--- src/rtl/gh_video_pkg.sv ---
// Shared definitions for the note video generator.
// Holds the 640x480@60 raster timing, the bit layout of a packed note
// position word, and a helper that pulls the x/y fields out of that word.
package gh_video_pkg;

    // Horizontal timing in pixels.
    localparam int H_ACTIVE = 640;
    localparam int H_FP     = 16;
    localparam int H_SYNC   = 96;
    localparam int H_BP     = 48;
    localparam int H_TOTAL  = H_ACTIVE + H_FP + H_SYNC + H_BP;

    // Vertical timing in lines.
    localparam int V_ACTIVE = 480;
    localparam int V_FP     = 10;
    localparam int V_SYNC   = 2;
    localparam int V_BP     = 33;
    localparam int V_TOTAL  = V_ACTIVE + V_FP + V_SYNC + V_BP;

    // Position word layout: x = [10:0], y = [21:12]; other bits are ignored.
    localparam int POS_X_LSB = 0;
    localparam int POS_X_MSB = 10;
    localparam int POS_Y_LSB = 12;
    localparam int POS_Y_MSB = 21;

    // Counter widths double as the no-wrap widths of the box edge sums.
    localparam int HCNT_W = 12;
    localparam int VCNT_W = 11;

    typedef struct packed {
        logic [POS_Y_MSB-POS_Y_LSB:0] y;
        logic [POS_X_MSB-POS_X_LSB:0] x;
    } note_pos_t;

    function automatic note_pos_t extract_pos(input logic [23:0] word);
        note_pos_t p;
        p.x = word[POS_X_MSB:POS_X_LSB];
        p.y = word[POS_Y_MSB:POS_Y_LSB];
        return p;
    endfunction

endpackage

--- src/rtl/gh_note_box.sv ---
// Hit test for one note box.
// Latches mask/position at frame start and reports whether the current
// raster position (hcnt, vcnt) falls inside the NOTE_W x NOTE_H box.
// Ports:
//   clk, rst    pixel clock, asynchronous active-high reset
//   latch       frame start: capture mask and pos this cycle
//   mask, pos   live note enable and origin
//   hcnt, vcnt  raster position being evaluated
//   hit         combinational in-box flag for (hcnt, vcnt)
module gh_note_box
    import gh_video_pkg::*;
#(
    parameter int NOTE_W = 16,
    parameter int NOTE_H = 8
)(
    input  logic              clk,
    input  logic              rst,
    input  logic              latch,
    input  logic              mask,
    input  note_pos_t         pos,
    input  logic [HCNT_W-1:0] hcnt,
    input  logic [VCNT_W-1:0] vcnt,
    output logic              hit
);

    logic      mask_q;
    note_pos_t pos_q;

    // NOTE: the frame registers are plain flops, so they take the reset;
    // a cleared mask guarantees nothing is drawn before the first latch.
    always_ff @(posedge clk or posedge rst) begin
        if (rst) begin
            mask_q <= 1'b0;
            pos_q  <= '0;
        end else if (latch) begin
            mask_q <= mask;
            pos_q  <= pos;
        end
    end

    // Pixel (0,0) is evaluated on the same edge that latches, so it must see
    // the incoming values; every other pixel uses the frame registers.
    logic              eff_mask;
    note_pos_t         eff_pos;
    logic [HCNT_W-1:0] x_lo, x_hi;
    logic [VCNT_W-1:0] y_lo, y_hi;

    assign eff_mask = latch ? mask : mask_q;
    assign eff_pos  = latch ? pos  : pos_q;

    // Edge sums are one bit wider than the fields, so they never wrap.
    assign x_lo = {1'b0, eff_pos.x};
    assign x_hi = x_lo + HCNT_W'(NOTE_W);
    assign y_lo = {1'b0, eff_pos.y};
    assign y_hi = y_lo + VCNT_W'(NOTE_H);

    assign hit = eff_mask && (hcnt >= x_lo) && (hcnt < x_hi)
                          && (vcnt >= y_lo) && (vcnt < y_hi);

endmodule

--- src/rtl/gh_note_video_gen.sv ---
// Monochrome note video generator.
// Runs a VGA-style raster and draws up to five note boxes (G,R,Y,B,O).
// Ports:
//   CLK, RST        pixel clock, asynchronous active-high reset
//   Enable          run the raster; low holds it at (0,0)
//   NoteMask        {O,B,Y,R,G} draw enables, latched at frame start
//   *Pos            box origins, x=[10:0], y=[21:12], latched at frame start
//   HSync, VSync    active-high syncs
//   VDE             active video
//   Pixel           1 = note colour
//   FrameStart      pulse aligned with pixel (0,0)
//   FrameCount      completed frames, wrapping
// All outputs are registered one cycle behind the counter state.
// Raster timing parameters default to the package values.
module gh_note_video_gen
    import gh_video_pkg::*;
#(
    parameter int NOTE_W   = 16,
    parameter int NOTE_H   = 8,
    parameter int H_ACT    = H_ACTIVE,
    parameter int H_FRONT  = H_FP,
    parameter int H_SYNC_W = H_SYNC,
    parameter int H_BACK   = H_BP,
    parameter int V_ACT    = V_ACTIVE,
    parameter int V_FRONT  = V_FP,
    parameter int V_SYNC_W = V_SYNC,
    parameter int V_BACK   = V_BP
)(
    input  logic        CLK,
    input  logic        RST,
    input  logic        Enable,
    input  logic [4:0]  NoteMask,
    input  logic [23:0] GreenPos,
    input  logic [23:0] RedPos,
    input  logic [23:0] YellowPos,
    input  logic [23:0] BluePos,
    input  logic [23:0] OrangePos,
    output logic        HSync,
    output logic        VSync,
    output logic        VDE,
    output logic        Pixel,
    output logic        FrameStart,
    output logic [15:0] FrameCount
);

    localparam logic [HCNT_W-1:0] H_ACT_END  = HCNT_W'(H_ACT);
    localparam logic [HCNT_W-1:0] H_SYNC_ON  = HCNT_W'(H_ACT + H_FRONT);
    localparam logic [HCNT_W-1:0] H_SYNC_OFF = HCNT_W'(H_ACT + H_FRONT + H_SYNC_W);
    localparam logic [HCNT_W-1:0] H_LAST     = HCNT_W'(H_ACT + H_FRONT + H_SYNC_W + H_BACK - 1);
    localparam logic [VCNT_W-1:0] V_ACT_END  = VCNT_W'(V_ACT);
    localparam logic [VCNT_W-1:0] V_SYNC_ON  = VCNT_W'(V_ACT + V_FRONT);
    localparam logic [VCNT_W-1:0] V_SYNC_OFF = VCNT_W'(V_ACT + V_FRONT + V_SYNC_W);
    localparam logic [VCNT_W-1:0] V_LAST     = VCNT_W'(V_ACT + V_FRONT + V_SYNC_W + V_BACK - 1);

    logic [HCNT_W-1:0] hcnt;
    logic [VCNT_W-1:0] vcnt;
    logic              started;   // a frame has begun since Enable rose
    logic              at_origin;
    logic              latch;
    logic              active;
    logic [4:0]        hit;
    note_pos_t [4:0]   live_pos;

    // Position bits outside the x/y fields are don't-care.
    logic unused_pos_bits;
    assign unused_pos_bits = ^{GreenPos[23:22],  GreenPos[11],
                               RedPos[23:22],    RedPos[11],
                               YellowPos[23:22], YellowPos[11],
                               BluePos[23:22],   BluePos[11],
                               OrangePos[23:22], OrangePos[11]};

    assign live_pos = {extract_pos(OrangePos), extract_pos(BluePos),
                       extract_pos(YellowPos), extract_pos(RedPos),
                       extract_pos(GreenPos)};

    assign at_origin = (hcnt == '0) && (vcnt == '0);
    assign latch     = Enable && at_origin;
    assign active    = (hcnt < H_ACT_END) && (vcnt < V_ACT_END);

    for (genvar k = 0; k < 5; k++) begin : g_box
        gh_note_box #(
            .NOTE_W (NOTE_W),
            .NOTE_H (NOTE_H)
        ) u_box (
            .clk   (CLK),
            .rst   (RST),
            .latch (latch),
            .mask  (NoteMask[k]),
            .pos   (live_pos[k]),
            .hcnt  (hcnt),
            .vcnt  (vcnt),
            .hit   (hit[k])
        );
    end

    // NOTE: all state here uses non-blocking assignments so every output is
    // computed from the same pre-edge counter values and stays aligned.
    always_ff @(posedge CLK or posedge RST) begin
        if (RST) begin
            hcnt       <= '0;
            vcnt       <= '0;
            started    <= 1'b0;
            HSync      <= 1'b0;
            VSync      <= 1'b0;
            VDE        <= 1'b0;
            Pixel      <= 1'b0;
            FrameStart <= 1'b0;
            FrameCount <= '0;
        end else if (!Enable) begin
            // Hold at the origin; a partly drawn frame is simply dropped.
            hcnt       <= '0;
            vcnt       <= '0;
            started    <= 1'b0;
            HSync      <= 1'b0;
            VSync      <= 1'b0;
            VDE        <= 1'b0;
            Pixel      <= 1'b0;
            FrameStart <= 1'b0;
        end else begin
            HSync      <= (hcnt >= H_SYNC_ON) && (hcnt < H_SYNC_OFF);
            VSync      <= (vcnt >= V_SYNC_ON) && (vcnt < V_SYNC_OFF);
            VDE        <= active;
            Pixel      <= active && (|hit);
            FrameStart <= at_origin;

            // Reaching the origin again means the previous frame completed.
            if (at_origin) begin
                started <= 1'b1;
                if (started)
                    FrameCount <= FrameCount + 16'd1;
            end

            if (hcnt == H_LAST) begin
                hcnt <= '0;
                vcnt <= (vcnt == V_LAST) ? '0 : vcnt + VCNT_W'(1);
            end else begin
                hcnt <= hcnt + HCNT_W'(1);
            end
        end
    end

endmodule

--- config.mk ---
export PLATFORM = ihp-sg13g2
export DESIGN_NAME = gh_note_video_gen
export DESIGN_NICKNAME = d
export VERILOG_FILES = /design/src/rtl/gh_video_pkg.sv /design/src/rtl/gh_note_box.sv /design/src/rtl/gh_note_video_gen.sv
export SDC_FILE = /design/constraint.sdc
export NUM_CORES = 1
export LEC_CHECK = 0
export BUFFER_PORTS_ARGS = -buffer_cell sg13g2_buf_4
export CELL_PAD_IN_SITES_DETAIL_PLACEMENT = 1
export CELL_PAD_IN_SITES_GLOBAL_PLACEMENT = 2
export CORE_UTILIZATION = 41
export DETAILED_ROUTE_END_ITERATION = 10
export PLACE_DENSITY = 0.95
export SLEW_MARGIN = 20
export SYNTH_ARGS = -nofsm -noshare
export SYNTH_HDL_FRONTEND = slang
export SYNTH_SLANG_ARGS = --single-unit
--- constraint.sdc ---
create_clock -name CLK -period 5.7 [get_ports CLK]
set_input_delay 0.285 -clock CLK [delete_from_list [all_inputs] [get_ports CLK]]
set_output_delay 0.285 -clock CLK [all_outputs]
set_load 0.02 [all_outputs]
== Yosys cells after proc, flatten, opt, wreduce, memory -nomap -nowiden ==
Index checks and enable logic that the tools add are counted.

* Input port bits: 128
* ROM bits: 0
* Bits in writable memories: 0
* Bits in latches: 0
* Word-level logic and storage cells: 119
* Register bits: 155
* Memories kept: 0
* Output and inout bits: 21

* Div/mod/pow operators: 0
* $lt $le $gt $ge: 26
* Bitwise gates (word level): 0
* Eq/ne operators: 4
* Add/sub/neg operators: 13
* Multiplexer cells: 22
* Shift operators: 0
* Multipliers: 0
* Reduce and logical (&&, ||, !) cells: 30

{| class="wikitable"
|+ Operators with widths
! kind !! count
|-
| 2-to-1 mux 21 bit || 5
|-
| adder 11 x 5 -> 12 bit, second input constant || 5
|-
| greater-or-equal comparator 12 x 11 -> 1 bit || 5
|-
| < comparator 12 bit || 5
|-
| adder 10 x 4 -> 11 bit, second input constant || 5
|-
| greater-or-equal comparator 11 x 10 -> 1 bit || 5
|-
| < comparator 11 bit || 5
|-
| 2-to-1 mux 11 bit || 3
|-
| logical AND 1 bit || 26
|-
| < comparator 12 x 10 -> 1 bit, second input constant || 2
|-
| 2-to-1 mux 12 bit || 2
|-
| < comparator 11 x 9 -> 1 bit, second input constant || 2
|-
| adder 16 x 1 -> 16 bit, second input constant || 1
|-
| adder 12 x 1 -> 12 bit, second input constant || 1
|-
| equality test 12 x 10 -> 1 bit, second input constant || 1
|-
| greater-or-equal comparator 12 x 10 -> 1 bit, second input constant || 1
|-
| zero test 12 bit || 1
|-
| 2-to-1 mux 1 bit || 12
|-
| adder 11 x 1 -> 11 bit, second input constant || 1
|-
| equality test 11 x 10 -> 1 bit, second input constant || 1
|-
| greater-or-equal comparator 11 x 9 -> 1 bit, second input constant || 1
|-
| zero test 11 bit || 1
|-
| OR reduction 5 bit || 1
|-
| inequality test 2 x 1 -> 1 bit, second input constant || 2
|-
| AND reduction 3 bit || 1
|}

== Logic depth before layout (Yosys ltp) ==
Gate-level depths: netlist of run 1.

* Depth in word-level cells: 12
* Gate-level depth with buffers: 21
* Gate-level depth less buffers: 15

== Hierarchy ==
From an unflattened synthesis of run 1, not the netlist that was laid out.

* Cells, all modules: 1457
* Area total of the unflattened synthesis: 21087.8 µm²

{| class="wikitable"
|+ Modules (own cells, without submodules)
! module !! times used !! area each (µm²) !! cells each !! seq. area each (µm²)
|-
| gh_note_box || 5 || 3428.7 || 249 || 1077.8
|-
| gh_note_video_gen || 1 || 3944.4 || 212 || 2204.5
|}

== Least setup slack after synthesis of run 1 ==
No wires, ideal clock.

* Path type: register to register
* From: register hcnt[8]
* To: register Pixel
* Setup time: 0.118 ns
* Cell stages (with the launch flop): 19
* Path buffers: 7
* Arrival: 2.216 ns
* Required time: 5.582 ns
* Clock period less this slack: 2.334 ns
* Setup slack: 3.366 ns
* Cells stage by stage: dfrbpq_1 buf_8 or4_1 buf_4 or4_1 buf_4 nor2_2 buf_4 buf_4 buf_4 buf_2 mux2_1 o21ai_1 nand2_1 a221oi_1 o21ai_1 nor4_1 or4_1 a21o_1

{| class="wikitable"
|+ RTL lines
! item !! RTL line !! text
|-
| start, declared || gh_note_video_gen.sv:55 || <nowiki>logic [HCNT_W-1:0] hcnt;</nowiki>
|-
| start signal, assigned || gh_note_video_gen.sv:137 || <nowiki>hcnt <= hcnt + HCNT_W'(1);</nowiki>
|-
| end signal, assigned || gh_note_video_gen.sv:123 || <nowiki>Pixel <= active && (|hit);</nowiki>
|-
| end, declared || gh_note_video_gen.sv:41 || <nowiki>output logic Pixel,</nowiki>
|}

==> impl_metrics.env, run 1 <==
export IMPL_drv_fanout=1
export IMPL_tns_ns=0
export IMPL_yosysTopAreaCellShare_pct=34.0
export IMPL_vias=12100
export IMPL_whs_ns=0.0811
export IMPL_path_common_cell="buf_1"
export IMPL_syn_to_final_growth_pct=12.0
export IMPL_first_iter_violations=583
export IMPL_hold_path_class="in2reg"
export IMPL_p_seq_share_pct=46.4
export IMPL_synth_ff_latch_count=155
export IMPL_crit_slowest_cell="nand2_1"
export IMPL_grt_max_degree=17
export IMPL_synthDistinctLibCells=37
export IMPL_grt_metal3_usage_pct=16.0
export IMPL_power_density_nw_per_um2=155
export IMPL_clockRootBuffer="buf_8"
export IMPL_drt_pass1_iter_count=4
export IMPL_wl_metal4_microns=1800
export IMPL_slowest_delay_ns=0.42
export IMPL_placed_cell_area_sq_um=23500
export IMPL_antenna_found_initial=0
export IMPL_use_metal4_pct=0.119
export IMPL_cp_num_buf_inv=4
export IMPL_final_hold_viol_count=0
export IMPL_ys_seq_area_share_pct=34.0
export IMPL_swShare_pct=25.2
export IMPL_initial_core_util_pct=41.6
export IMPL_wl_metal2_microns=30300
export IMPL_skew_ns=0.0110
export IMPL_grt_usage_pct=10.3
export IMPL_tapCellCount=0
export IMPL_critPathRequiredTime_ns=5.96
export IMPL_place_congestion=0.500
export IMPL_worst_pin_slew_ns=0.434
export IMPL_chipWidth_microns=268
export IMPL_cts_max_path_buffers=3
export IMPL_rsz0062_at_grt="false"
export IMPL_total_power_w=0.00388
export IMPL_grt_busiest_layer="Metal2"
export IMPL_vias_per_cell=6.75
export IMPL_num_rows=61
export IMPL_critical_path_class="reg2reg"
export IMPL_post_cts_resized=0
export IMPL_grt_pass1_vias=12500
export IMPL_arrival_ns=3.68
export IMPL_peakVddDrop_uv=3900
export IMPL_place_detailed_hpwl_microns=45700
export IMPL_slew_viol_final=0
export IMPL_clk_pin_slew_ns=0.03
export IMPL_postSynthCellCount=1653
export IMPL_use_metal2_pct=25.9
export IMPL_synthTopCellsByCount="o21ai_1, dfrbpq_1, nand2_1"
export IMPL_final_nets=1917
export IMPL_grt_remaining_overflow=0
export IMPL_switching_power_w=0.000976
export IMPL_finalCritPeriodShare_pct=60.1
export IMPL_p_comb_share_pct=21.5
export IMPL_final_setup_viol_count=0
export IMPL_post_cts_setup_buffer_count=0
export IMPL_final_area_sq_um=25000
export IMPL_htreeDepth=5
export IMPL_cp_end_kind="flip-flop"
export IMPL_netlist_area_sq_um=22300
export IMPL_leakagePower_nw=1770
export IMPL_diodes=0
export IMPL_core_area_sq_um=53700
export IMPL_maxCapViolCount=0
export IMPL_crit_chain="nor2_1 -> and4_1 -> nand2_1 -> buf_1 -> buf_1 -> buf_1 -> and2_1 -> a21oi_1 -> inv_1 -> a21oi_1 -> nand2_1 -> a221oi_1 -> nand2b_1 -> a221oi_1 -> and4_1 -> or4_1 -> a21o_1"
export IMPL_yosysMostFrequentCell="o21ai_1"
export IMPL_slew_headroom_pct=82.7
export IMPL_crit_path_max_fanout=8
export IMPL_run_status="finished with violations"
export IMPL_critPathTopFamily="simple AND/OR/NAND/NOR gates"
export IMPL_yosys_area_top_type="dfrbpq_1"
export IMPL_synth_avg_cell_area_sq_um=13.5
export IMPL_max_freq_mhz=292
export IMPL_synth_nets=1781
export IMPL_p_int_w=0.00290
export IMPL_cts_buffers=49
export IMPL_yosysWarningCount=1
export IMPL_synthTopCellsByArea="dfrbpq_1, o21ai_1, mux2_1"
export IMPL_drcViolationCount=0
export IMPL_cts_tree="built"
export IMPL_grt_pass1_wl_microns=87500
export IMPL_die_h_microns=268
export IMPL_fin_crit_ns=3.43
export IMPL_wl_metal3_microns=25000
export IMPL_clockPowerShare_pct=32.0
export IMPL_ant_nets=0
export IMPL_ios=149
export IMPL_start_kind="flip-flop"
export IMPL_cts_sinks=155
export IMPL_die_area_sq_um=72100
export IMPL_wirelength_microns=57100
export IMPL_numPortBuffers=133
export IMPL_drive_gt1_share_pct=11.4
export IMPL_ctsHoldBuffers=0
export IMPL_worst_skew_pair_late_latency_ns=0.38
export IMPL_violations="fanout limit"
export IMPL_wl_per_cell_microns=31.9
export IMPL_synthFlopType="dfrbpq_1"
[sequential cells by signal, indices dropped and copies added (netlist names)]
register	cells
FrameCount	16
FrameStart	1
HSync	1
Pixel	1
VDE	1
VSync	1
g_box.u_box.mask_q	5
g_box.u_box.pos_q	105
hcnt	12
started	1
vcnt	11
[cell families (layout without fill, tap and decap cells)]
| kind of cell | Yosys count | count (layout) | share of synthesized area [%] |
|---|---|---|---|
| AOI/OAI and AO/OA | 425 | 425 | 19.4 |
| xor gates and xnor gates | 93 | 93 | 6.04 |
| buffers and inverters | 300 | 439 | 10.8 |
| DFF | 155 | 155 | 34.0 |
| muxes | 68 | 68 | 5.52 |
| and+or+nand+nor | 612 | 612 | 24.2 |
[metal layers]
| metal | vias to the layer above | share of wire (%) |
|---|---|---|
| Metal2 | 5763 | 53 |
| Metal5 | - | 0 |
| Metal1 | 6044 | - |
| Metal3 | 295 | 44 |
| Metal4 | 0 | 3.2 |
[power groups by stage]
stage	clock network [W]	registers, W	logic [W]
after floorplan	0	0.00180	0.000635
after global placement	0	0.00180	0.000791
after detailed placement	0	0.00181	0.000820
after CTS	0.00125	0.00180	0.000830
after global routing	0.00130	0.00182	0.000917
final	0.00124	0.00180	0.000836
[final timing paths]
kind | from | end | slack (ns) | cells after the start
setup / recovery | hcnt[11]$_DFF_PP0_ | Pixel$_DFF_PP0_ | 2.27 | 17
hold / removal | OrangePos[12] | g_box[4].u_box.pos_q[11]$_DFF_PP0_ | 0.08 | 3
max in group asynchronous | RST | g_box[1].u_box.pos_q[6]$_DFF_PP0_ | 3.90 | 8
setup reg to reg | hcnt[11]$_DFF_PP0_ | Pixel$_DFF_PP0_ | 2.27 | 17
min in group asynchronous | RST | g_box[3].u_box.pos_q[12]$_DFF_PP0_ | 0.27 | 2
hold reg to reg | FrameCount[15]$_DFFE_PP0P_ | FrameCount[15]$_DFFE_PP0P_ | 0.29 | 1
[placed cells by master (no fill, tap or decap), drive strengths merged, types with 41 or more instances in the layout]
master	synthesis	layout
o21ai	181	181
a22oi	41	41
nand3	72	72
and2	71	71
a221oi	48	48
buf	185	319
nor2	113	113
mux2	68	68
nand2	137	137
inv	115	120
xnor2	75	75
dfrbpq	155	155
a21oi	126	126
nor3	63	63
[tightest hold or removal path: cells and delay by family]
family,cells,cell delay [ns]
simple gates,1,0.03
buf+inv,1,0.06
compound gates,1,0.04
[final cells by class]
type	instances	area, sq um
clock buffers	49	1500
clock inverters	5	27.2
fillers	3812	28700
inverters	115	633
multi-input cells	1198	12300
flip-flops and latches	155	7590
repair buffers	270	2920
[metrics by stage]
stage / util [%] / instances / setup slack [ns]
final: 46.6 / 1792 / 2.27
after global routing: 46.6 / 1792 / 2.02
after CTS: 46.6 / 1792 / 2.29
after detailed placement: 43.8 / 1738 / 2.30
after global placement: 43.8 / 1738 / 2.33
after floorplan: - / 1653 / 2.57
Note: power is estimated with default switching activity, not from simulation.
==> run 2: changes to the inputs <==
ABC_AREA = 1   (was unset)
CORE_UTILIZATION = 36   (was 41)
PLACE_DENSITY = 0.93   (was 0.95)
clock period = 3.35 ns   (was 5.7 ns; I/O delays follow)
==> run 2 against run 1 <==
Against the previous run:
- the flow still finishes with violations (fanout limit)
- final area down 7.5%
- maximum frequency increased by 17%
- synthesized area shrank 13%
- die area down 1.1%
- utilization shrank 3.2 points
- synthesized cell count is 4.6% lower
- clock skew decreased by 0.0031 ns
==> impl_metrics.env, run 2 <==
export IMPL_arrival_ns=3.18
export IMPL_crit_path_max_fanout=8
export IMPL_cts_sinks=155
export IMPL_violations="fanout limit"
export IMPL_cts_buffers=49
export IMPL_clockRootBuffer="buf_8"
export IMPL_grt_remaining_overflow=0
export IMPL_finalCritPeriodShare_pct=87.4
export IMPL_slowest_delay_ns=0.22
export IMPL_wl_per_cell_microns=26.2
export IMPL_final_hold_viol_count=0
export IMPL_slew_viol_final=0
export IMPL_diodes=0
export IMPL_cts_tree="built"
export IMPL_yosys_area_top_type="dfrbpq_1"
export IMPL_ant_nets=0
export IMPL_critical_path_class="reg2reg"
export IMPL_netlist_area_sq_um=19400
export IMPL_grt_usage_pct=8.81
export IMPL_die_area_sq_um=71300
export IMPL_placed_cell_area_sq_um=21300
export IMPL_largest_reg_flops=105
export IMPL_synth_nets=1705
export IMPL_drt_pass1_iter_count=4
export IMPL_synthDistinctLibCells=33
export IMPL_numPortBuffers=133
export IMPL_layout_common_cells="nand2_1, nor2_1, inv_1, dfrbpq_1, buf_4"
export IMPL_syn_to_final_growth_pct=19.5
export IMPL_vias=10400
export IMPL_maxCapViolCount=0
export IMPL_vias_per_cell=5.71
export IMPL_rsz0062_at_grt="false"
export IMPL_skew_ns=0.00796
export IMPL_final_nets=1943
export IMPL_synthTopCellsByArea="dfrbpq_1, nand2_1, nor2_1"
export IMPL_place_detailed_hpwl_microns=38200
export IMPL_tns_ns=0
export IMPL_die_h_microns=267
export IMPL_post_cts_setup_buffer_count=0
export IMPL_critPathRequiredTime_ns=3.60
export IMPL_yosysWarningCount=1
export IMPL_cp_num_buf_inv=4
export IMPL_wl_metal4_microns=1160
export IMPL_synth_ff_latch_count=155
export IMPL_ios=149
export IMPL_power_density_nw_per_um2=276
export IMPL_num_rows=61
export IMPL_final_setup_viol_count=0
export IMPL_wl_metal2_microns=25700
export IMPL_synth_avg_cell_area_sq_um=12.3
export IMPL_wl_metal3_microns=20800
export IMPL_first_iter_violations=451
export IMPL_wirelength_microns=47700
export IMPL_cts_max_path_buffers=3
export IMPL_critPathTopFamily="simple AND/OR/NAND/NOR gates"
export IMPL_post_cts_resized=0
export IMPL_fin_crit_ns=2.93
export IMPL_grt_pass1_wl_microns=74900
export IMPL_final_area_sq_um=23100
export IMPL_start_kind="flip-flop"
export IMPL_postSynthCellCount=1577
export IMPL_initial_core_util_pct=36.3
export IMPL_worst_pin_slew_ns=0.396
export IMPL_synthTopCellsByCount="nand2_1, nor2_1, inv_1"
export IMPL_clk_pin_slew_ns=0.03
export IMPL_leakagePower_nw=1840
export IMPL_top_register="g_box.u_box.pos_q"
export IMPL_place_congestion=0.502
export IMPL_path_common_cell="nand2_1"
export IMPL_run_status="finished with violations"
export IMPL_synthFlopType="dfrbpq_1"
export IMPL_max_freq_mhz=342
export IMPL_final_common_cell="nand2_1"
export IMPL_grt_max_degree=17
export IMPL_crit_slowest_cell="dfrbpq_1"
export IMPL_cp_end_kind="flip-flop"
export IMPL_drive_gt1_share_pct=12.6
export IMPL_slew_headroom_pct=84.2
export IMPL_chipWidth_microns=267
export IMPL_tapCellCount=0
export IMPL_yosysTopAreaCellShare_pct=39.2
export IMPL_drcViolationCount=0
export IMPL_ctsHoldBuffers=21
export IMPL_ys_seq_area_share_pct=39.2
export IMPL_antenna_found_initial=0
export IMPL_peakVddDrop_uv=10600
export IMPL_grt_pass1_vias=11000
export IMPL_final_util_pct=43.4
export IMPL_fillCellCount=3971
export IMPL_yosysMostFrequentCell="nand2_1"
export IMPL_htreeDepth=5
export IMPL_worst_skew_pair_late_latency_ns=0.37
export IMPL_reg_largest_list="g_box.u_box.pos_q: 105 flops, FrameCount: 16 flops, hcnt: 12 flops"
export IMPL_drv_fanout=1
export IMPL_hold_path_class="in2reg"
export IMPL_core_area_sq_um=53300
==> run 2: cell count changes after synthesis, moves of 34 or more <==
cell and change:
mux2_1 -62, o21ai_1 -127, and2_1 -60, xnor2_1 -34
nand2_1 +355, inv_1 +52, a221oi_1 -42, nor2_1 +71
buf_1 -81
==> run 2: layout make-up <==
cell class | instances | area (sq um) | share of cell area [%]
Clock buffer | 49 | 1500 | 6.50
Multi-Input combinational cell | 1174 | 9950 | 43.0
Sequential cell | 155 | 7590 | 32.8
Clock inverter | 5 | 27.2 | 0.118
Timing Repair Buffer | 261 | 3090 | 13.4
Inverter | 174 | 978 | 4.22
==> run 2: cell families (layout without fill, tap and decap cells) <==
| kind of cell | after synthesis | count (layout) | synth area share, % |
|---|---|---|---|
| AOI/OAI and AO/OA | 216 | 216 | 10.6 |
| buffers and inverters | 248 | 489 | 9.43 |
| muxes | 6 | 6 | 0.562 |
| xor gates and xnor gates | 47 | 47 | 3.52 |
| DFF | 155 | 155 | 39.2 |
| and+or+nand+nor | 905 | 905 | 36.7 |
==> run 2: per-stage QoR <==
stage,setup WS (ns),hold WS (ns),cells,total power [W]
final,0.423,0.0215,1818,0.00640
after global routing,0.00640,0.00172,1818,0.00671
after CTS,0.396,0.00183,1817,0.00643
after detailed placement,0.413,0.269,1742,0.00430
after global placement,0.483,0.270,1742,0.00424
after floorplan,0.335,0.267,1577,0.00393
==> run 2: routing by layer <==
layer   vias up  GRT usage, %  part of all wire [%]
Metal2     4699          22.3                    54
Metal3      116          13.8                    44
Metal4        0             0                   2.4
Metal5        -             0                     0
Metal1     5562             -                     -
==> run 2: worst paths after layout <==
check	startpoint	endpoint	slack, ns	cells past startpoint
min reg2reg	FrameCount[15]$_DFFE_PP0P_	FrameCount[15]$_DFFE_PP0P_	0.28	1
max	hcnt[5]$_DFF_PP0_	Pixel$_DFF_PP0_	0.42	27
max reg2reg	hcnt[5]$_DFF_PP0_	Pixel$_DFF_PP0_	0.42	27
min in group asynchronous	RST	g_box[2].u_box.pos_q[15]$_DFF_PP0_	0.36	3
min	NoteMask[3]	g_box[3].u_box.mask_q$_DFF_PP0_	0.02	2
max in group asynchronous	RST	FrameCount[14]$_DFFE_PP0P_	2.20	6
==> run 2: power breakdown <==
part           total [W]  switching (W)  internal [W]
Clock            0.00210       0.000679       0.00142
Combinational    0.00128       0.000792      0.000483
Sequential       0.00302      0.0000721       0.00295
==> run 3: changes to the inputs <==
clock period = 3.2 ns   (was 3.35 ns; I/O delays follow)
==> run 3 against run 2 <==
Against the previous run:
- the flow still finishes with violations (fanout limit)
- clock skew up 0.015 ns
- first-iteration DRC count down 13%
- total power up 5.1%
- setup slack worse by 0.064 ns
- sequential share of layout area down 0.50 points
- sequential power up 5%
- global-route usage about the same
- via count up 0.84%
- critical path depth down 3
- utilization up 0.67 points
- largest cell class unchanged
==> impl_metrics.env, run 3 (same netlist as run 2, synthesis figures left out) <==
export IMPL_peakVddDrop_uv=6200
export IMPL_tapCellCount=0
export IMPL_wirelength_microns=48200
export IMPL_ant_nets=0
export IMPL_swShare_pct=24.1
export IMPL_layout_common_cells="nand2_1, nor2_1, inv_1, dfrbpq_1, buf_4"
export IMPL_slew_viol_final=0
export IMPL_grt_usage_pct=8.85
export IMPL_cp_end_kind="flip-flop"
export IMPL_power_density_nw_per_um2=286
export IMPL_die_h_microns=267
export IMPL_crit_path_max_fanout=7
export IMPL_place_detailed_hpwl_microns=38600
export IMPL_finalCritPeriodShare_pct=88.8
export IMPL_drv_fanout=1
export IMPL_drcViolationCount=0
export IMPL_cts_tree="built"
export IMPL_final_common_cell="nand2_1"
export IMPL_leakagePower_nw=1820
export IMPL_critical_path_class="reg2reg"
export IMPL_skew_ns=0.0234
export IMPL_clockRootBuffer="buf_8"
export IMPL_vias=10500
export IMPL_start_kind="flip-flop"
export IMPL_clk_pin_slew_ns=0.03
export IMPL_top_register="g_box.u_box.pos_q"
export IMPL_worst_pin_slew_ns=0.400
export IMPL_numPortBuffers=133
export IMPL_core_area_sq_um=53300
export IMPL_hold_path_class="in2reg"
export IMPL_cts_max_path_buffers=3
export IMPL_p_seq_share_pct=47.1
export IMPL_min_path_cells=3
export IMPL_max_freq_mhz=352
export IMPL_antenna_found_initial=0
export IMPL_cts_sinks=155
export IMPL_grt_pass1_vias=11000
export IMPL_reg_largest_list="g_box.u_box.pos_q: 105 flops, FrameCount: 16 flops, hcnt: 12 flops"
export IMPL_wl_per_cell_microns=26.1
export IMPL_arrival_ns=3.10
export IMPL_rsz0062_at_grt="false"
export IMPL_clockPowerShare_pct=32.8
export IMPL_drive_gt1_share_pct=12.8
export IMPL_grt_pass1_wl_microns=75200
export IMPL_drt_pass1_iter_count=4
export IMPL_p_comb_share_pct=20.2
export IMPL_grt_remaining_overflow=0
export IMPL_final_nets=1967
export IMPL_fin_crit_ns=2.84
export IMPL_chipWidth_microns=267
export IMPL_num_rows=61
export IMPL_run_status="finished with violations"
export IMPL_ios=149
export IMPL_tns_ns=0
export IMPL_place_congestion=0.499
export IMPL_diodes=0
export IMPL_worst_skew_pair_late_latency_ns=0.39
export IMPL_critPathRequiredTime_ns=3.46
export IMPL_largest_reg_flops=105
export IMPL_switching_power_w=0.00162
export IMPL_final_setup_viol_count=0
export IMPL_r2r_slack_ns=0.36
export IMPL_maxCapViolCount=0
export IMPL_p_int_w=0.00510
export IMPL_vias_per_cell=5.68
export IMPL_final_hold_viol_count=0
export IMPL_die_area_sq_um=71300
export IMPL_slew_headroom_pct=84.1
export IMPL_grt_max_degree=17
export IMPL_htreeDepth=5
export IMPL_syn_to_final_growth_pct=21.3
export IMPL_reg2reg_depth=24
export IMPL_initial_core_util_pct=36.3
export IMPL_violations="fanout limit"
export IMPL_total_power_w=0.00672
export IMPL_cts_buffers=49
export IMPL_first_iter_violations=394
run 3: area by class of cell:
| class | count | area (sq um) |
|---|---|---|
| Fill cell | 3953 | 29800 |
| Multi-Input combinational cell | 1174 | 9960 |
| Sequential cell | 155 | 7590 |
| Timing Repair Buffer | 285 | 3450 |
| Clock buffer | 49 | 1500 |
| Inverter | 174 | 978 |
| Clock inverter | 5 | 27.2 |
run 3: worst max-delay path, cell delays in order, from the launching register on:
cell      delay, ns
dfrbpq_1       0.21
nor2_2         0.19
inv_2          0.08
nor2_1         0.14
nand2_1        0.10
nor2_2         0.19
nand2_2        0.12
buf_2          0.16
buf_1          0.16
nand2_1        0.06
inv_1          0.04
a21oi_1        0.19
nor2_1         0.18
xnor2_1        0.15
nor2_1         0.09
nor2_1         0.07
nand2_1        0.09
nand2_1        0.05
nand2_1        0.05
nand2_1        0.04
nand2_1        0.06
nand2_1        0.04
nand3_1        0.09
nor2b_1        0.10
nor2b_2        0.04
run 3: power groups by stage:
stage	Clock, W	Combinational (W)	Sequential, W
2_1_floorplan	0	0.000910	0.00320
3_3_place_gp	0	0.00126	0.00318
3_5_place_dp	0	0.00131	0.00319
4_1_cts	0.00222	0.00135	0.00317
5_1_grt	0.00233	0.00153	0.00319
6_report	0.00220	0.00136	0.00317
run 3: path summary, 6_finish.rpt:
kind,end,from
max,Pixel$_DFF_PP0_,hcnt[4]$_DFF_PP0_
min,g_box[2].u_box.pos_q[16]$_DFF_PP0_,YellowPos[17]
max reg2reg,Pixel$_DFF_PP0_,hcnt[4]$_DFF_PP0_
min reg2reg,FrameCount[15]$_DFFE_PP0P_,FrameCount[15]$_DFFE_PP0P_
max in group asynchronous,hcnt[9]$_DFF_PP0_,RST
min in group asynchronous,g_box[2].u_box.pos_q[9]$_DFF_PP0_,RST
run 3: metal layers:
layer | track usage, % | wire (microns) | vias to the layer above | part of all wire [%]
Metal5 | 0 | 0 | - | 0
Metal4 | 0.120 | 845 | 0 | 1.8
Metal3 | 13.9 | 21100 | 130 | 44
Metal2 | 22.3 | 26200 | 4717 | 54
Metal1 | - | - | 5617 | -
run 3: stage by stage:
| stage | cell area, sq um | worst slack [ns] | cells | hold slack (ns) | util (%) |
|---|---|---|---|---|---|
| 6_report | 23500 | 0.359 | 1842 | 0.0343 | 44.1 |
| 5_1_grt | 23500 | 0.0584 | 1842 | 0.00752 | 44.1 |
| 4_1_cts | 23200 | 0.306 | 1822 | 0.00266 | 43.5 |
| 3_5_place_dp | 21300 | 0.323 | 1743 | 0.275 | 39.9 |
| 3_3_place_gp | 21300 | 0.348 | 1743 | 0.270 | 39.9 |
| 2_1_floorplan | 19400 | 0.193 | 1577 | 0.267 | - |
run 3: what timing repair did:
action                                 in CTS  in global routing
hold buffers                               25                 14
resized for setup                           0                  1
setup buffers                               0                  6
endpoints found under the hold margin      27                 14
setup endpoints to repair                   0                  1
